$ cat config.mk
export PLATFORM = ihp-sg13g2
export DESIGN_NAME = arm_multicycle_ctrl
export DESIGN_NICKNAME = d
export VERILOG_FILES = /design/src/rtl/arm_ctrl_pkg.sv /design/src/rtl/cond_check.sv /design/src/rtl/arm_multicycle_ctrl.sv
export SDC_FILE = /design/constraint.sdc
export NUM_CORES = 1
export LEC_CHECK = 0
export ABC_CLOCK_PERIOD_IN_PS = 1600
export BUFFER_PORTS_ARGS = -buffer_cell sg13g2_buf_2
export CAP_MARGIN = 20
export CORE_AREA = 20 20 83 86
export DETAILED_ROUTE_END_ITERATION = 8
export DIE_AREA = 0 0 103 106
export SETUP_SLACK_MARGIN = 0.15
export SYNTH_ARGS = -nofsm -noshare
export SYNTH_HDL_FRONTEND = slang
export SYNTH_SLANG_ARGS = --single-unit
$ cat constraint.sdc
create_clock -name clk -period 1.6 [get_ports clk]
set_input_delay 0.32 -clock clk [delete_from_list [all_inputs] [get_ports clk]]
set_output_delay 0.32 -clock clk [all_outputs]
set_load 0.1 [all_outputs]
$ cat src/rtl/arm_ctrl_pkg.sv
// Shared encodings for the ARM multicycle controller: FSM states, opcode classes,
// data-processing commands and datapath mux selects.
package arm_ctrl_pkg;

    typedef enum logic [3:0] {
        StFetch,
        StDecode,
        StMemAdr,
        StMemRd,
        StMemWb,
        StMemWr,
        StExecR,
        StExecI,
        StAluWb,
        StBranch
    } state_e;

    localparam logic [1:0] OpDp      = 2'b00;
    localparam logic [1:0] OpMem     = 2'b01;
    localparam logic [1:0] OpBranch  = 2'b10;
    localparam logic [1:0] OpIllegal = 2'b11;

    localparam logic [3:0] CmdAdd = 4'b0100;
    localparam logic [3:0] CmdSub = 4'b0010;
    localparam logic [3:0] CmdCmp = 4'b1010;
    localparam logic [3:0] CmdMov = 4'b1101;

    localparam logic [1:0] AluAdd = 2'b00;
    localparam logic [1:0] AluSub = 2'b01;
    localparam logic [1:0] AluMov = 2'b10;

    localparam logic [1:0] SrcBReg  = 2'b00;
    localparam logic [1:0] SrcBImm  = 2'b01;
    localparam logic [1:0] SrcBFour = 2'b10;

    localparam logic [1:0] ResAluOut = 2'b00;
    localparam logic [1:0] ResData   = 2'b01;
    localparam logic [1:0] ResAlu    = 2'b10;

    localparam logic [1:0] ImmDp  = 2'b00;
    localparam logic [1:0] ImmMem = 2'b01;
    localparam logic [1:0] ImmBr  = 2'b10;

    function automatic logic cmd_supported(input logic [3:0] cmd);
        return (cmd == CmdAdd) || (cmd == CmdSub) || (cmd == CmdCmp) || (cmd == CmdMov);
    endfunction

    function automatic logic [1:0] cmd_alu(input logic [3:0] cmd);
        case (cmd)
            CmdSub, CmdCmp: return AluSub;
            CmdMov:         return AluMov;
            default:        return AluAdd;
        endcase
    endfunction

endpackage

$ cat src/rtl/cond_check.sv
// ARM condition-code evaluation: decides whether the held instruction executes
// given the architectural NZCV flags.
module cond_check (
    input  logic [3:0] Cond,
    input  logic [3:0] Flags,
    output logic       CondEx
);

    logic n, z, c, v;
    assign {n, z, c, v} = Flags;

    always_comb begin
        CondEx = 1'b0;
        case (Cond)
            4'b0000: CondEx = z;
            4'b0001: CondEx = ~z;
            4'b0010: CondEx = c;
            4'b0011: CondEx = ~c;
            4'b0100: CondEx = n;
            4'b0101: CondEx = ~n;
            4'b0110: CondEx = v;
            4'b0111: CondEx = ~v;
            4'b1000: CondEx = c & ~z;
            4'b1001: CondEx = ~c | z;
            4'b1010: CondEx = (n == v);
            4'b1011: CondEx = (n != v);
            4'b1100: CondEx = ~z & (n == v);
            4'b1101: CondEx = z | (n != v);
            4'b1110: CondEx = 1'b1;
            default: CondEx = 1'b0;
        endcase
    end

endmodule

$ cat src/rtl/arm_multicycle_ctrl.sv
// Multicycle ARM control unit: Moore FSM sequencing fetch/decode/execute, with
// condition-gated write enables and the architectural NZCV flag register.
module arm_multicycle_ctrl
    import arm_ctrl_pkg::*;
(
    input  logic       clk,
    input  logic       reset,
    input  logic [3:0] Cond,
    input  logic [1:0] Op,
    input  logic [5:0] Funct,
    input  logic [3:0] Rd,
    input  logic [3:0] ALUFlags,
    output logic       IRWrite,
    output logic       AdrSrc,
    output logic       ALUSrcA,
    output logic [1:0] ALUSrcB,
    output logic [1:0] ResultSrc,
    output logic [1:0] ImmSrc,
    output logic [1:0] RegSrc,
    output logic [1:0] ALUControl,
    output logic       PCWrite,
    output logic       RegWrite,
    output logic       MemWrite,
    output logic       LinkWrite,
    output logic [3:0] Flags,
    output logic       Illegal
);

    state_e     state_q, state_d;
    logic [3:0] flags_q, flags_d;
    logic       cond_ex;
    logic [3:0] cmd;
    logic       cmd_ok;

    assign cmd    = Funct[4:1];
    assign cmd_ok = cmd_supported(cmd);
    assign Flags  = flags_q;

    // Rd carries no control meaning in this instruction subset.
    logic unused_rd;
    assign unused_rd = ^Rd;

    cond_check u_cond_check (
        .Cond   (Cond),
        .Flags  (flags_q),
        .CondEx (cond_ex)
    );

    always_ff @(posedge clk) begin
        if (reset) begin
            state_q <= StFetch;
            flags_q <= 4'b0000;
        end else begin
            state_q <= state_d;
            flags_q <= flags_d;
        end
    end

    always_comb begin
        state_d    = state_q;
        flags_d    = flags_q;
        IRWrite    = 1'b0;
        AdrSrc     = 1'b0;
        ALUSrcA    = 1'b0;
        ALUSrcB    = SrcBReg;
        ResultSrc  = ResAluOut;
        ImmSrc     = ImmDp;
        RegSrc     = 2'b00;
        ALUControl = AluAdd;
        PCWrite    = 1'b0;
        RegWrite   = 1'b0;
        MemWrite   = 1'b0;
        LinkWrite  = 1'b0;
        Illegal    = 1'b0;

        case (state_q)
            StFetch: begin
                IRWrite   = 1'b1;
                ALUSrcA   = 1'b1;
                ALUSrcB   = SrcBFour;
                ResultSrc = ResAlu;
                PCWrite   = 1'b1;
                state_d   = StDecode;
            end
            StDecode: begin
                ALUSrcA = 1'b1;
                ALUSrcB = SrcBFour;
                case (Op)
                    OpMem:    state_d = StMemAdr;
                    OpDp:     state_d = Funct[5] ? StExecI : StExecR;
                    OpBranch: state_d = StBranch;
                    default: begin
                        Illegal = 1'b1;
                        state_d = StFetch;
                    end
                endcase
            end
            StMemAdr: begin
                // Memory I-bit is inverted versus data-proc: I=1 means register offset.
                ALUSrcB    = Funct[5] ? SrcBReg : SrcBImm;
                ImmSrc     = ImmMem;
                ALUControl = Funct[3] ? AluAdd : AluSub;
                state_d    = Funct[0] ? StMemRd : StMemWr;
            end
            StMemRd: begin
                AdrSrc  = 1'b1;
                state_d = StMemWb;
            end
            StMemWb: begin
                ResultSrc = ResData;
                RegWrite  = cond_ex;
                state_d   = StFetch;
            end
            StMemWr: begin
                AdrSrc   = 1'b1;
                RegSrc   = 2'b10;
                MemWrite = cond_ex;
                state_d  = StFetch;
            end
            StExecR, StExecI: begin
                ALUSrcB    = (state_q == StExecI) ? SrcBImm : SrcBReg;
                ImmSrc     = ImmDp;
                ALUControl = cmd_alu(cmd);
                if (cond_ex && cmd_ok && (Funct[0] || cmd == CmdCmp)) begin
                    flags_d = ALUFlags;
                end
                state_d = StAluWb;
            end
            StAluWb: begin
                ResultSrc = ResAluOut;
                RegWrite  = cond_ex & cmd_ok & (cmd != CmdCmp);
                Illegal   = ~cmd_ok;
                state_d   = StFetch;
            end
            StBranch: begin
                ALUSrcB   = SrcBImm;
                ImmSrc    = ImmBr;
                RegSrc    = 2'b01;
                ResultSrc = ResAlu;
                PCWrite   = cond_ex;
                LinkWrite = cond_ex & Funct[4];
                state_d   = StFetch;
            end
            default: state_d = StFetch;
        endcase

        // Reset abandons the instruction: nothing may be written in this cycle.
        if (reset) begin
            IRWrite   = 1'b0;
            PCWrite   = 1'b0;
            RegWrite  = 1'b0;
            MemWrite  = 1'b0;
            LinkWrite = 1'b0;
            Illegal   = 1'b0;
        end
    end

endmodule

* Yosys cells after proc, flatten, opt, wreduce, memory -nomap -nowiden
Index checks and enable logic that the tools add are counted.
** Operators by class
- Bitwise operators :: 12
- Reduce and logical (&&, ||, !) cells :: 16
- Multiplexer cells :: 29
- Eq/ne operators :: 32
** Operator list (count)
- $eq A4 B4 Y1 const B :: 11
- $eq A4 B3 Y1 const B :: 9
- $eq A4 B2 Y1 const B :: 5
- $pmux W2 S2 :: 5
- $pmux W4 S5 :: 1
- $mux W1 :: 16
- $pmux W1 S15 :: 1
- $pmux W4 S3 :: 1
- $reduce_or A2 Y1 :: 5
- $eq A4 B1 Y1 const B :: 2
- $logic_not A4 Y1 :: 2
- $pmux W2 S4 :: 1
- $pmux W1 S2 :: 3
- $and A1 B1 Y1 :: 5
- $not A1 Y1 :: 5
- $logic_or A1 B1 Y1 :: 4
- $ne A4 B4 Y1 const B :: 1
- $mux W3 :: 1
- $reduce_or A3 Y1 :: 1
- $eq A2 B1 Y1 const B :: 1
- $eq A2 B2 Y1 const B :: 1
- $logic_and A1 B1 Y1 :: 2
- $logic_not A2 Y1 :: 1
- $or A1 B1 Y1 :: 2
- other kinds (3) :: 3
** Word-level totals
- Register bits after elaboration :: 8
- Output and inout bits :: 22
- Input bits :: 22
- Logic and storage cells :: 91

* Logic depth before layout (Yosys ltp)
Gate-level depths: netlist (run 1).
- Depth in word-level cells :: 8
- Depth in mapped cells :: 7
- Gate-level depth less buffers :: 6

* Modules after synthesis
From an unflattened synthesis (run 1), not the netlist that was laid out.
** Second synthesis, totals
- Cells, all modules :: 111
- Area, all modules :: 1358.9 um2
** Modules (own cells, without submodules)
- arm_multicycle_ctrl :: area an instance 1221.0 um2, times used 1, cells an instance 97, sequential area each 391.9 um2
- cond_check :: area an instance 137.9 um2, times used 1, cells an instance 14, sequential area each 0.0 um2

* Worst setup path after synthesis (run 1)
OpenSTA, ideal clock, no wires.
- Path kind :: register to output
- From :: reg flags_q[0], in the netlist Flags[0]
- To :: out PCWrite
- Arrival :: 2.356 ns
- Data required time :: 1.280 ns
- Slack :: -1.076 ns
- Cell stages (with the launch flop) :: 7
- Path buffers :: 0
- Path through :: dfrbpq_1 xnor2_1 nand4_1 a21o_1 nand4_1 a21oi_1 nor4_1
** Between the ends
- Cells in the longest elaborated chain, start to end :: 5
- Elaborated cells between the ends (all ways) :: 8
- Those cells by class :: 2 x eq/ne; 3 x mux; 3 x bitwise
** Ends and longest elaborated chain
- start: declaration :: RTL line arm_multicycle_ctrl.sv:30 : logic [3:0] flags_q, flags_d;
- start signal: assignment :: RTL line arm_multicycle_ctrl.sv:55 : flags_q <= flags_d;
- $ne A1 B1 Y1 / $eq A1 B1 Y1 (equally long branches)
- $or A1 B1 Y1 / $and A1 B1 Y1 (equally long branches) :: RTL line cond_check.sv:28, cond_check.sv:27
- $pmux W1 S15 (*) :: RTL line cond_check.sv:14 : case (Cond)
- $pmux W1 S2 (*) :: RTL line arm_multicycle_ctrl.sv:76 : case (state_q)
- $mux W1 (*) :: RTL line arm_multicycle_ctrl.sv:148 : if (reset) begin
- end: declaration :: RTL line arm_multicycle_ctrl.sv:21 : output logic PCWrite,
Every way passes the cells marked *; elsewhere a longest branch is shown, timed or not.

* Final worst setup path (run 1)
- From :: reg flags_q[3], in the netlist Flags[3]
- To :: out PCWrite
Same word-level chain as after synthesis.

==> results.py, run 1 <==
metrics = {
    "clocking": {
        "root_buffer": "buf_2",
        "cts_buffer_depth": 2,
        "cts_sinks": 8,
        "clkLatencyLatePin_ps": 150,
        "clkTransAtPathRegs_ps": 50,
        "cts_hold_buffers": 0,
        "cts_buffers": 3,
        "h-tree-depth": 1,
        "cts_tree": "done",
    },
    "sta": {
        "max_slew_margin_pct": 89.7,
        "period_minus_slack_ps": 1710,
        "hold_viol_final": 0,
        "finalCritPeriodShare_pct": 107,
        "drv_fanout": 0,
        "clock.fmax_mhz": 586,
        "rsz0062_at_grt": "true",
        "finalClockSkew_ps": 4.42,
        "worst_slew_pin_slew_ps": 257,
        "worst_slack_ps": -106,
        "finalMaxSlewViolations": 0,
        "finalSetupViolCount": 4,
    },
    "global_routing": {
        "overflow": 0,
        "grt_max_degree": 9,
        "antenna_found_initial": 0,
        "grt_pass1_wl_um": 6160,
        "grt_usage_pct": 5.12,
        "grt_pass1_vias": 949,
    },
    "logic_synthesis": {
        "synth-simple-area-share_pct": 43.3,
        "yosysSeqAreaShare_pct": 27.1,
        "ys_ff_latch": 8,
        "syn_area_per_cell_um2": 12.2,
        "yosysUniqueCellTypes": 26,
        "synth_area_mm2": 0.00144,
        "synth_comb_area_leader": "simple AND/OR/NAND/NOR gates",
        "synth-main-ff-cell": "dfrbpq_1",
        "synth_area_leaders": "dfrbpq_1 27%, nor2_1 7.5%, nor2b_1 7.5%",
        "synth-compound-area-share_pct": 10.0,
        "synth.most_common_cell": "nor2_1",
        "synth_top_area_share_pct": 27.1,
        "synth_warnings": 1,
        "synthCells": 118,
        "ys_top_cells_by_count": "15 x nor2_1, 12 x nor2b_1, 10 x nor3_1",
        "synth.area.mux_share_pct": 7.66,
        "synth_xor_xnor_area_share_pct": 4.02,
        "synth_top_area_cell": "dfrbpq_1",
    },
    "finish": {
        "nFillCells": 225,
        "multiInputGateArea_mm2": 0.00109,
        "syn2layout_area_growth_pct": 59.5,
        "register_area_um2": 403,
        "instances_no_fill": 179,
        "drive_gt1_share_pct": 43.6,
        "stdcell_area_mm2": 0.00230,
        "final_util_pct": 61.1,
        "num_antenna_cells": 0,
        "nets": 203,
    },
    "setup_path": {
        "cp-start-kind": "register",
        "r2r_slack_ps": 60,
        "end_kind": "primary output",
        "r2r_end": "Flags[1]",
        "cpPeakStageDelay_ps": 240,
        "r2r-start": "Flags[3]",
        "crit_fanout": 3,
        "crit_required_ps": 1280,
        "crit_top_cell": "nand4_1",
        "path_class": "reg -> out",
        "crit_arrival_ps": 1390,
        "slowest_stage": "nor4_2",
        "crit_path_cell_trace": "xnor2_1 -> nand4_1 -> a21o_1 -> nand4_1 -> a21oi_2 -> nor4_2 -> buf_16",
        "rr_worst_depth": 11,
    },
    "place": {
        "io_buffers": 39,
        "place.gp.congestion": 0.513,
        "hpwl_um": 3270,
        "dp.cells": 168,
        "place_ws_ps": -79.9,
        "placed_cell_area_mm2": 0.00215,
    },
    "drt": {
        "drc": 0,
        "vias": 977,
        "wl_metal2_um": 2450,
        "ant_nets": 0,
        "drt-total-wl_um": 4010,
        "metal3WireLength_um": 1540,
        "first_pass_iters": 4,
        "wl_metal4_um": 16,
        "vias_per_cell": 5.46,
        "drt-initial-drc-count": 27,
        "post_drt_wl_per_cell_um": 22.4,
    },
    "pwr": {
        "ir_worst_vdd_uv": 3150,
        "p_per_area_mw_per_mm2": 260,
        "p_total_mw": 0.598,
        "leakage_nw": 106,
    },
    "floorplanning": {
        "core_region_area_mm2": 0.00377,
        "fp.dieW_um": 103,
        "nWellTaps": 0,
        "die_h_um": 106,
        "ios": 44,
        "start_util_pct": 38.3,
        "dieArea_mm2": 0.0109,
        "rows": 16,
    },
    "min_path": {
        "hp-start": "Op[0]",
        "hold_path_end": "state_q[2]",
        "hold_depth": 4,
        "worst_hold_path_type": "in -> reg",
    },
    "run_status": {
        "violations": "setup timing",
        "status": "complete, but fails checks",
    },
    "job": {
        "drv_cap": 0,
    },
}
-- power breakdown --
part           internal (mW)  switching, mW
Clock                 0.0371         0.0439
Combinational         0.0770          0.156
Sequential             0.278        0.00595
Total                  0.392          0.206
-- final cells by class --
class / instances / share of cell area [%]
Inverter: 6 / 1.57
Multi-Input combinational cell: 94 / 47.2
Tie cell: 8 / 2.52
Sequential cell: 8 / 17.5
Timing Repair Buffer: 60 / 30.1
Clock buffer: 3 / 1.18
-- state kept, by name, summed over array words and instances, names as in the netlist --
signal / flops
state_q: 4
Flags: 4
-- cell usage in the layout (no fill, tap or decap), types with 3 or more instances in the layout --
| master | instances |
|---|---|
| buf_2 | 35 |
| buf_1 | 20 |
| nor2b_1 | 10 |
| tiehi | 8 |
| nor2_1 | 8 |
| nor2_2 | 7 |
| nand2_1 | 7 |
| dfrbpq_2 | 6 |
| nor3_2 | 6 |
| nor4_2 | 5 |
| mux2_1 | 5 |
| inv_1 | 4 |
| nand2b_1 | 4 |
| a21oi_1 | 4 |
| o21ai_1 | 4 |
| nand4_1 | 4 |
| nor3_1 | 4 |
| nor4_1 | 4 |
| buf_16 | 4 |
| a21oi_2 | 3 |
| a22oi_1 | 3 |
-- cell families after synthesis --
family          count (synthesis)
compound gates                 15
xor+xnor                        4
buf+inv                        15
flops                           8
mux                             6
other cells                     1
simple gates                   69
-- worst max-delay path by stage --
| stage | depth (start not counted) | startpoint | end |
|---|---|---|---|
| after global routing | 9 | Flags[3] | MemWrite |
| after global placement | 9 | Cond[1] | MemWrite |
| after detailed placement | 9 | Cond[1] | MemWrite |
| after CTS | 9 | Flags[0] | MemWrite |
| final | 7 | Flags[3] | PCWrite |
| after floorplan | 6 | Flags[0] | PCWrite |
-- layer usage --
metal	part of all wire (%)	track usage (%)	vias up
Metal1	-	-	528
Metal2	61	15.3	445
Metal3	38	6.58	4
Metal4	0.40	0	0
Metal5	0	0	-
-- repair_timing --
item | CTS | global route
gates resized for setup | 5 | 8
pin swaps | 9 | 4
setup buffers | 6 | 2
setup endpoints to repair | 5 | 11
-- metrics by stage --
step	setup TNS [ps]	hold WS [ps]
final	-334	388
after global routing	-863	385
after CTS	-158	384
after detailed placement	-149	400
after global placement	-77.4	394
after floorplan	-613	355
-- worst max-delay path, delay by kind of cell (launching register included) --
kind                   cells  cell delay (ps)
flip-flops                 1              200
XOR/XNOR                   1              130
AO/OA/AOI/OAI              2              240
buffers and inverters      1              160
AND/OR/NAND/NOR            3              490
(Power assumes the default switching activity.)
==> inputs of run 2 (changes only) <==
--- a/config.mk
+++ b/config.mk
@@ -5,7 +5,7 @@
 export SDC_FILE = /design/constraint.sdc
 export NUM_CORES = 1
 export LEC_CHECK = 0
-export ABC_CLOCK_PERIOD_IN_PS = 1600
+export ABC_CLOCK_PERIOD_IN_PS = 2100
 export BUFFER_PORTS_ARGS = -buffer_cell sg13g2_buf_2
 export CAP_MARGIN = 20
 export CORE_AREA = 20 20 83 86
==> constraint.sdc (replaced) <==
create_clock -name clk -period 2.1 [get_ports clk]
set_input_delay 0.42 -clock clk [delete_from_list [all_inputs] [get_ports clk]]
set_output_delay 0.42 -clock clk [all_outputs]
set_load 0.1 [all_outputs]
==> run 2 against run 1 <==
- the flow now finishes without violations
- setup slack better by 340 ps
- utilization is 8.6 points lower
- sequential share of layout area is 2.7 points higher
- clock power is 19% lower
- critical path type is now in -> out
- highest routed layer is now Metal5
==> results.py, run 2 (synthesis results as in run 1) <==
metrics = {
    "clocking": {
        "cts_buffers": 3,
        "root_buffer": "buf_2",
        "cts_sinks": 8,
        "clkTransAtPathRegs_ps": 40,
        "cts_tree": "done",
        "cts_buffer_depth": 2,
        "clkLatencyLatePin_ps": 150,
        "h-tree-depth": 1,
    },
    "pwr": {
        "p_switching_mw": 0.147,
        "ir_worst_vdd_uv": 4420,
        "p_comb_share_pct": 35.7,
        "leakage_nw": 118,
        "power.share.sequential_pct": 49.3,
        "intPower_mw": 0.288,
        "p_total_mw": 0.435,
        "swShare_pct": 33.8,
        "p_per_area_mw_per_mm2": 220,
        "p_clk_share_pct": 15.0,
    },
    "sta": {
        "hold_viol_final": 0,
        "max_slew_margin_pct": 91.3,
        "clock.fmax_mhz": 537,
        "setup_tns_ps": 0,
        "whs_ps": 414,
        "period_minus_slack_ps": 1860,
        "drv_fanout": 0,
        "worst_slew_pin_slew_ps": 218,
        "finalClockSkew_ps": 6.39,
        "finalMaxSlewViolations": 0,
        "finalCritPeriodShare_pct": 88.7,
        "rsz0062_at_grt": "true",
        "finalSetupViolCount": 0,
        "worst_slack_ps": 237,
    },
    "floorplanning": {
        "die_h_um": 106,
        "core_region_area_mm2": 0.00377,
        "rows": 16,
        "start_util_pct": 38.3,
        "fp.dieW_um": 103,
        "nWellTaps": 0,
        "dieArea_mm2": 0.0109,
        "ios": 44,
    },
    "job": {
        "drv_cap": 0,
    },
    "setup_path": {
        "crit_top_cell": "buf_2",
        "crit_fanout": 4,
        "crit_required_ps": 1680,
        "end_kind": "primary output",
        "crit_arrival_ps": 1440,
        "cpPeakStageDelay_ps": 200,
        "crit_path_cell_trace": "buf_2 -> mux2_2 -> xor2_1 -> a22oi_1 -> nand4_1 -> buf_2 -> a21oi_1 -> nor4_2 -> buf_2",
        "path_class": "in -> out",
        "slowest_stage": "buf_2",
        "cp-start-kind": "input port",
    },
    "drt": {
        "metal3WireLength_um": 1470,
        "first_pass_iters": 4,
        "drt-total-wl_um": 3690,
        "vias_per_cell": 5.39,
        "drc": 0,
        "wl_metal4_um": 34,
        "drt-initial-drc-count": 42,
        "post_drt_wl_per_cell_um": 21.8,
        "vias": 911,
        "wl_metal2_um": 2180,
        "ant_nets": 0,
    },
    "place": {
        "placed_cell_area_mm2": 0.00192,
        "place.gp.congestion": 0.536,
        "io_buffers": 39,
        "place_ws_ps": 158,
        "dp.cells": 163,
        "hpwl_um": 3110,
    },
    "global_routing": {
        "grt_usage_pct": 4.70,
        "antenna_found_initial": 0,
        "grt_pass1_wl_um": 5750,
        "overflow": 0,
        "grt_pass1_vias": 921,
        "grt_max_degree": 9,
    },
    "run_status": {
        "status": "completed",
    },
    "finish": {
        "drive_gt1_share_pct": 34.9,
        "nFillCells": 243,
        "num_antenna_cells": 0,
        "final_cell_mix": "41 x buf_2, 12 x nor2_1, 12 x nor2b_1, 10 x buf_1, 8 x tiehi",
        "nets": 192,
        "stdcell_area_mm2": 0.00198,
        "final_util_pct": 52.5,
        "instances_no_fill": 169,
        "syn2layout_area_growth_pct": 37.1,
        "layout_commonest_cell": "buf_2",
    },
    "min_path": {
        "worst_hold_path_type": "reg -> reg",
    },
}
run 2: critical path, delay by kind of cell:
family,cells,cell delay (ps)
AOI/OAI and AO/OA,2,190
xor gates and xnor gates,1,100
buffers and inverters,3,390
muxes,1,180
and+or+nand+nor,2,160
run 2: area by class of cell:
| class | instances | area, um2 | area share, % |
|---|---|---|---|
| tie cells | 8 | 58.1 | 2.93 |
| flip-flops and latches | 8 | 399 | 20.2 |
| inverters | 6 | 32.7 | 1.65 |
| repair buffers | 49 | 439 | 22.2 |
| clock buffers | 4 | 34.5 | 1.74 |
| multi-input cells | 94 | 1020 | 51.3 |
run 2: final timing paths:
kind                            startpoint        to  slack [ps]  cells past startpoint
worst min register to register    Flags[3]  Flags[3]         410                      2
worst max register to register    Flags[0]  Flags[1]         720                      8
worst min-delay path              Flags[3]  Flags[3]         410                      2
worst max-delay path               Cond[1]   PCWrite         240                      9
run 2: layer usage:
metal / vias up / GRT usage [%] / share of wire [%]
Metal5: - / 0 / 0.054
Metal4: 2 / 0 / 0.92
Metal3: 12 / 6.78 / 40
Metal2: 392 / 13.0 / 59
Metal1: 505 / - / -
run 2: timing repair:
item / 4_1_cts / 5_1_grt
setup buffers: 0 / 2
gates resized for setup: 0 / 2
endpoints found under the setup margin: 0 / 4
hold buffers: 0 / 0
run 2: power by group through the flow:
stage	Combinational [mW]	Clock (mW)	Sequential, mW
floorplan	0.116	0	0.216
global placement	0.152	0	0.217
detailed placement	0.154	0	0.217
CTS	0.154	0.0673	0.214
global route	0.166	0.0749	0.215
finish	0.155	0.0655	0.215
==> inputs of run 3 (changes only) <==
--- a/config.mk
+++ b/config.mk
@@ -5,12 +5,14 @@
 export SDC_FILE = /design/constraint.sdc
 export NUM_CORES = 1
 export LEC_CHECK = 0
+export ABC_AREA = 1
 export ABC_CLOCK_PERIOD_IN_PS = 2100
 export BUFFER_PORTS_ARGS = -buffer_cell sg13g2_buf_2
 export CAP_MARGIN = 20
 export CORE_AREA = 20 20 83 86
 export DETAILED_ROUTE_END_ITERATION = 8
 export DIE_AREA = 0 0 103 106
+export PLACE_DENSITY = 0.66
 export SETUP_SLACK_MARGIN = 0.15
 export SYNTH_ARGS = -nofsm -noshare
 export SYNTH_HDL_FRONTEND = slang
==> run 3 against run 2 <==
- non-clock buffer count down 10
- maximum frequency up 3.5%
- die area unchanged
- area after synthesis is 2.8% higher
- total power up 9.0%
- synthesized cell count increased by 14%
- register-to-register slack better by 250 ps
- flip-flop and latch count is the same
- global-route usage is 0.26 points higher
- first-iteration DRC count rose by 7.1%
- sequential power increased by 3%
- highest routed layer is now Metal4
==> results.py, run 3 <==
metrics = {
    "run_status": {
        "status": "completed",
    },
    "sta": {
        "worst_slack_ps": 301,
        "finalMaxSlewViolations": 0,
        "finalCritPeriodShare_pct": 85.7,
        "drv_fanout": 0,
        "rsz0062_at_grt": "false",
        "hold_viol_final": 0,
        "finalClockSkew_ps": 0.423,
        "finalSetupViolCount": 0,
        "worst_slew_pin_slew_ps": 227,
        "clock.fmax_mhz": 556,
        "period_minus_slack_ps": 1800,
        "max_slew_margin_pct": 91.0,
    },
    "finish": {
        "syn2layout_area_growth_pct": 31.4,
        "nets": 206,
        "num_antenna_cells": 0,
        "final_util_pct": 51.7,
        "final_cell_mix": "42 x buf_2, 22 x nand2_1, 21 x inv_1, 18 x nand3_1, 13 x nand2_2",
        "drive_gt1_share_pct": 42.1,
        "layout_commonest_cell": "buf_2",
        "nFillCells": 253,
    },
    "setup_path": {
        "crit_arrival_ps": 1380,
        "slowest_stage": "buf_2",
        "crit_required_ps": 1680,
        "r2r_end": "Flags[1]",
        "crit_path_cell_trace": "buf_2 -> inv_4 -> nand2_1 -> nand3_1 -> nand2_1 -> nand2_2 -> nand2_2 -> nand2_2 -> nand2_2 -> nand2_2 -> nand2_1 -> a21oi_1 -> buf_2",
        "crit_top_cell": "nand2_2",
        "crit_fanout": 7,
        "cp-start-kind": "input port",
        "path_class": "in -> out",
        "rr_worst_depth": 7,
        "cpPeakStageDelay_ps": 230,
        "end_kind": "primary output",
        "r2r_slack_ps": 970,
        "r2r-start": "state_q[1]",
        "critPathLaunch": "Cond[1]",
    },
    "clocking": {
        "cts_tree": "done",
        "clkLatencyLatePin_ps": 160,
        "h-tree-depth": 1,
        "postCtsSetupBuffers": 0,
        "cts_resized": 0,
        "cts_buffers": 3,
        "cts_hold_buffers": 0,
        "cts_buffer_depth": 2,
        "root_buffer": "buf_2",
        "cts_sinks": 8,
        "clkTransAtPathRegs_ps": 50,
    },
    "global_routing": {
        "overflow": 0,
        "antenna_found_initial": 0,
        "grt_usage_pct": 4.96,
        "grt_pass1_wl_um": 5970,
        "grt_max_degree": 8,
        "grt_pass1_vias": 931,
    },
    "logic_synthesis": {
        "ys_ff_latch": 8,
        "synthCells": 135,
        "syn_area_per_cell_um2": 11.0,
        "synth-main-ff-cell": "dfrbpq_1",
        "ys_top_cells_by_count": "23 x inv_1, 22 x nand2_1, 18 x nand3_1",
        "yosysUniqueCellTypes": 25,
        "synth_top_area_cell": "dfrbpq_1",
        "synth_top_area_share_pct": 26.4,
        "yosysSeqAreaShare_pct": 26.4,
        "synth.most_common_cell": "inv_1",
        "synth_area_mm2": 0.00148,
        "synth_warnings": 1,
        "synth_area_leaders": "dfrbpq_1 26%, nand3_1 11%, nand2_1 11%",
    },
    "floorplanning": {
        "die_h_um": 106,
        "fp.dieW_um": 103,
        "ios": 44,
        "core_region_area_mm2": 0.00377,
        "nWellTaps": 0,
        "dieArea_mm2": 0.0109,
        "rows": 16,
        "start_util_pct": 39.3,
    },
    "drt": {
        "post_drt_wl_per_cell_um": 20.8,
        "vias": 922,
        "drc": 0,
        "ant_nets": 0,
        "drt-total-wl_um": 3800,
        "first_pass_iters": 4,
        "vias_per_cell": 5.04,
        "drt-initial-drc-count": 45,
    },
    "pwr": {
        "leakage_nw": 118,
        "p_per_area_mw_per_mm2": 243,
        "ir_worst_vdd_uv": 2260,
    },
    "min_path": {
        "hp-start": "Flags[1]",
        "hold_depth": 3,
        "hold_path_end": "Flags[1]",
        "worst_hold_path_type": "reg -> reg",
    },
    "job": {
        "drv_cap": 0,
    },
    "place": {
        "place.gp.congestion": 0.489,
        "hpwl_um": 3320,
        "place_ws_ps": 305,
        "io_buffers": 39,
    },
}
[run 3: cell count changes after synthesis, sizes merged, moves of 3 or more]
cell,before,now
nand2,7,35
inv,6,28
nand3,1,18
buf,9,2
mux2,6,0
nor2,15,9
nor2b,12,6
nor3,10,4
nor4,9,3
a22oi,3,0
[run 3: power breakdown]
| group | internal (mW) | switching (mW) | total (mW) |
|---|---|---|---|
| logic | 0.0424 | 0.140 | 0.182 |
| registers | 0.215 | 0.00712 | 0.222 |
| clock network | 0.0336 | 0.0367 | 0.0704 |
| total | 0.291 | 0.183 | 0.474 |
[run 3: cells by family (layout without fill, tap and decap cells)]
group | Yosys count | count (layout) | synth area share [%]
AO/OA/AOI/OAI | 13 | 13 | 8.92
other | 1 | 8 | 0.489
flip-flops | 8 | 8 | 26.4
XOR/XNOR | 1 | 1 | 0.978
buffers and inverters | 30 | 71 | 12.3
AND/OR/NAND/NOR | 82 | 82 | 50.9
[run 3: worst max path at each step]
stage                     to  cells past startpoint
floorplan           RegWrite                      3
global placement     PCWrite                     10
finish              RegWrite                     13
detailed placement  RegWrite                     12
global route        RegWrite                     10
CTS                 RegWrite                     10
[run 3: area by class of cell]
class | instances | area, um2 | share of cell area (%)
multi-input cells | 96 | 934 | 47.9
inverters | 28 | 172 | 8.84
tie cells | 8 | 58.1 | 2.98
clock buffers | 4 | 34.5 | 1.77
repair buffers | 39 | 354 | 18.1
flip-flops and latches | 8 | 397 | 20.4
[run 3: routing by layer]
metal / GRT usage [%] / wire length [um] / up-vias
Metal5: 0 / 0 / -
Metal4: 0 / 15 / 0
Metal3: 6.39 / 1320 / 5
Metal2: 14.8 / 2470 / 393
Metal1: - / - / 524
[run 3: critical path: cells and delay by family]
family,cells,cell delay [ps]
AND/OR/NAND/NOR,9,510
buffers and inverters,3,360
AO/OA/AOI/OAI,1,90
[run 3: through the flow]
step	setup TNS, ps	std cells	total power, mW	cell area, um2	hold slack [ps]
floorplan	-39.4	142	0.362	1580	370
global placement	0	179	0.405	1920	384
detailed placement	0	179	0.408	1920	393
CTS	0	183	0.477	1950	408
global route	0	183	0.494	1950	426
finish	0	183	0.474	1950	405
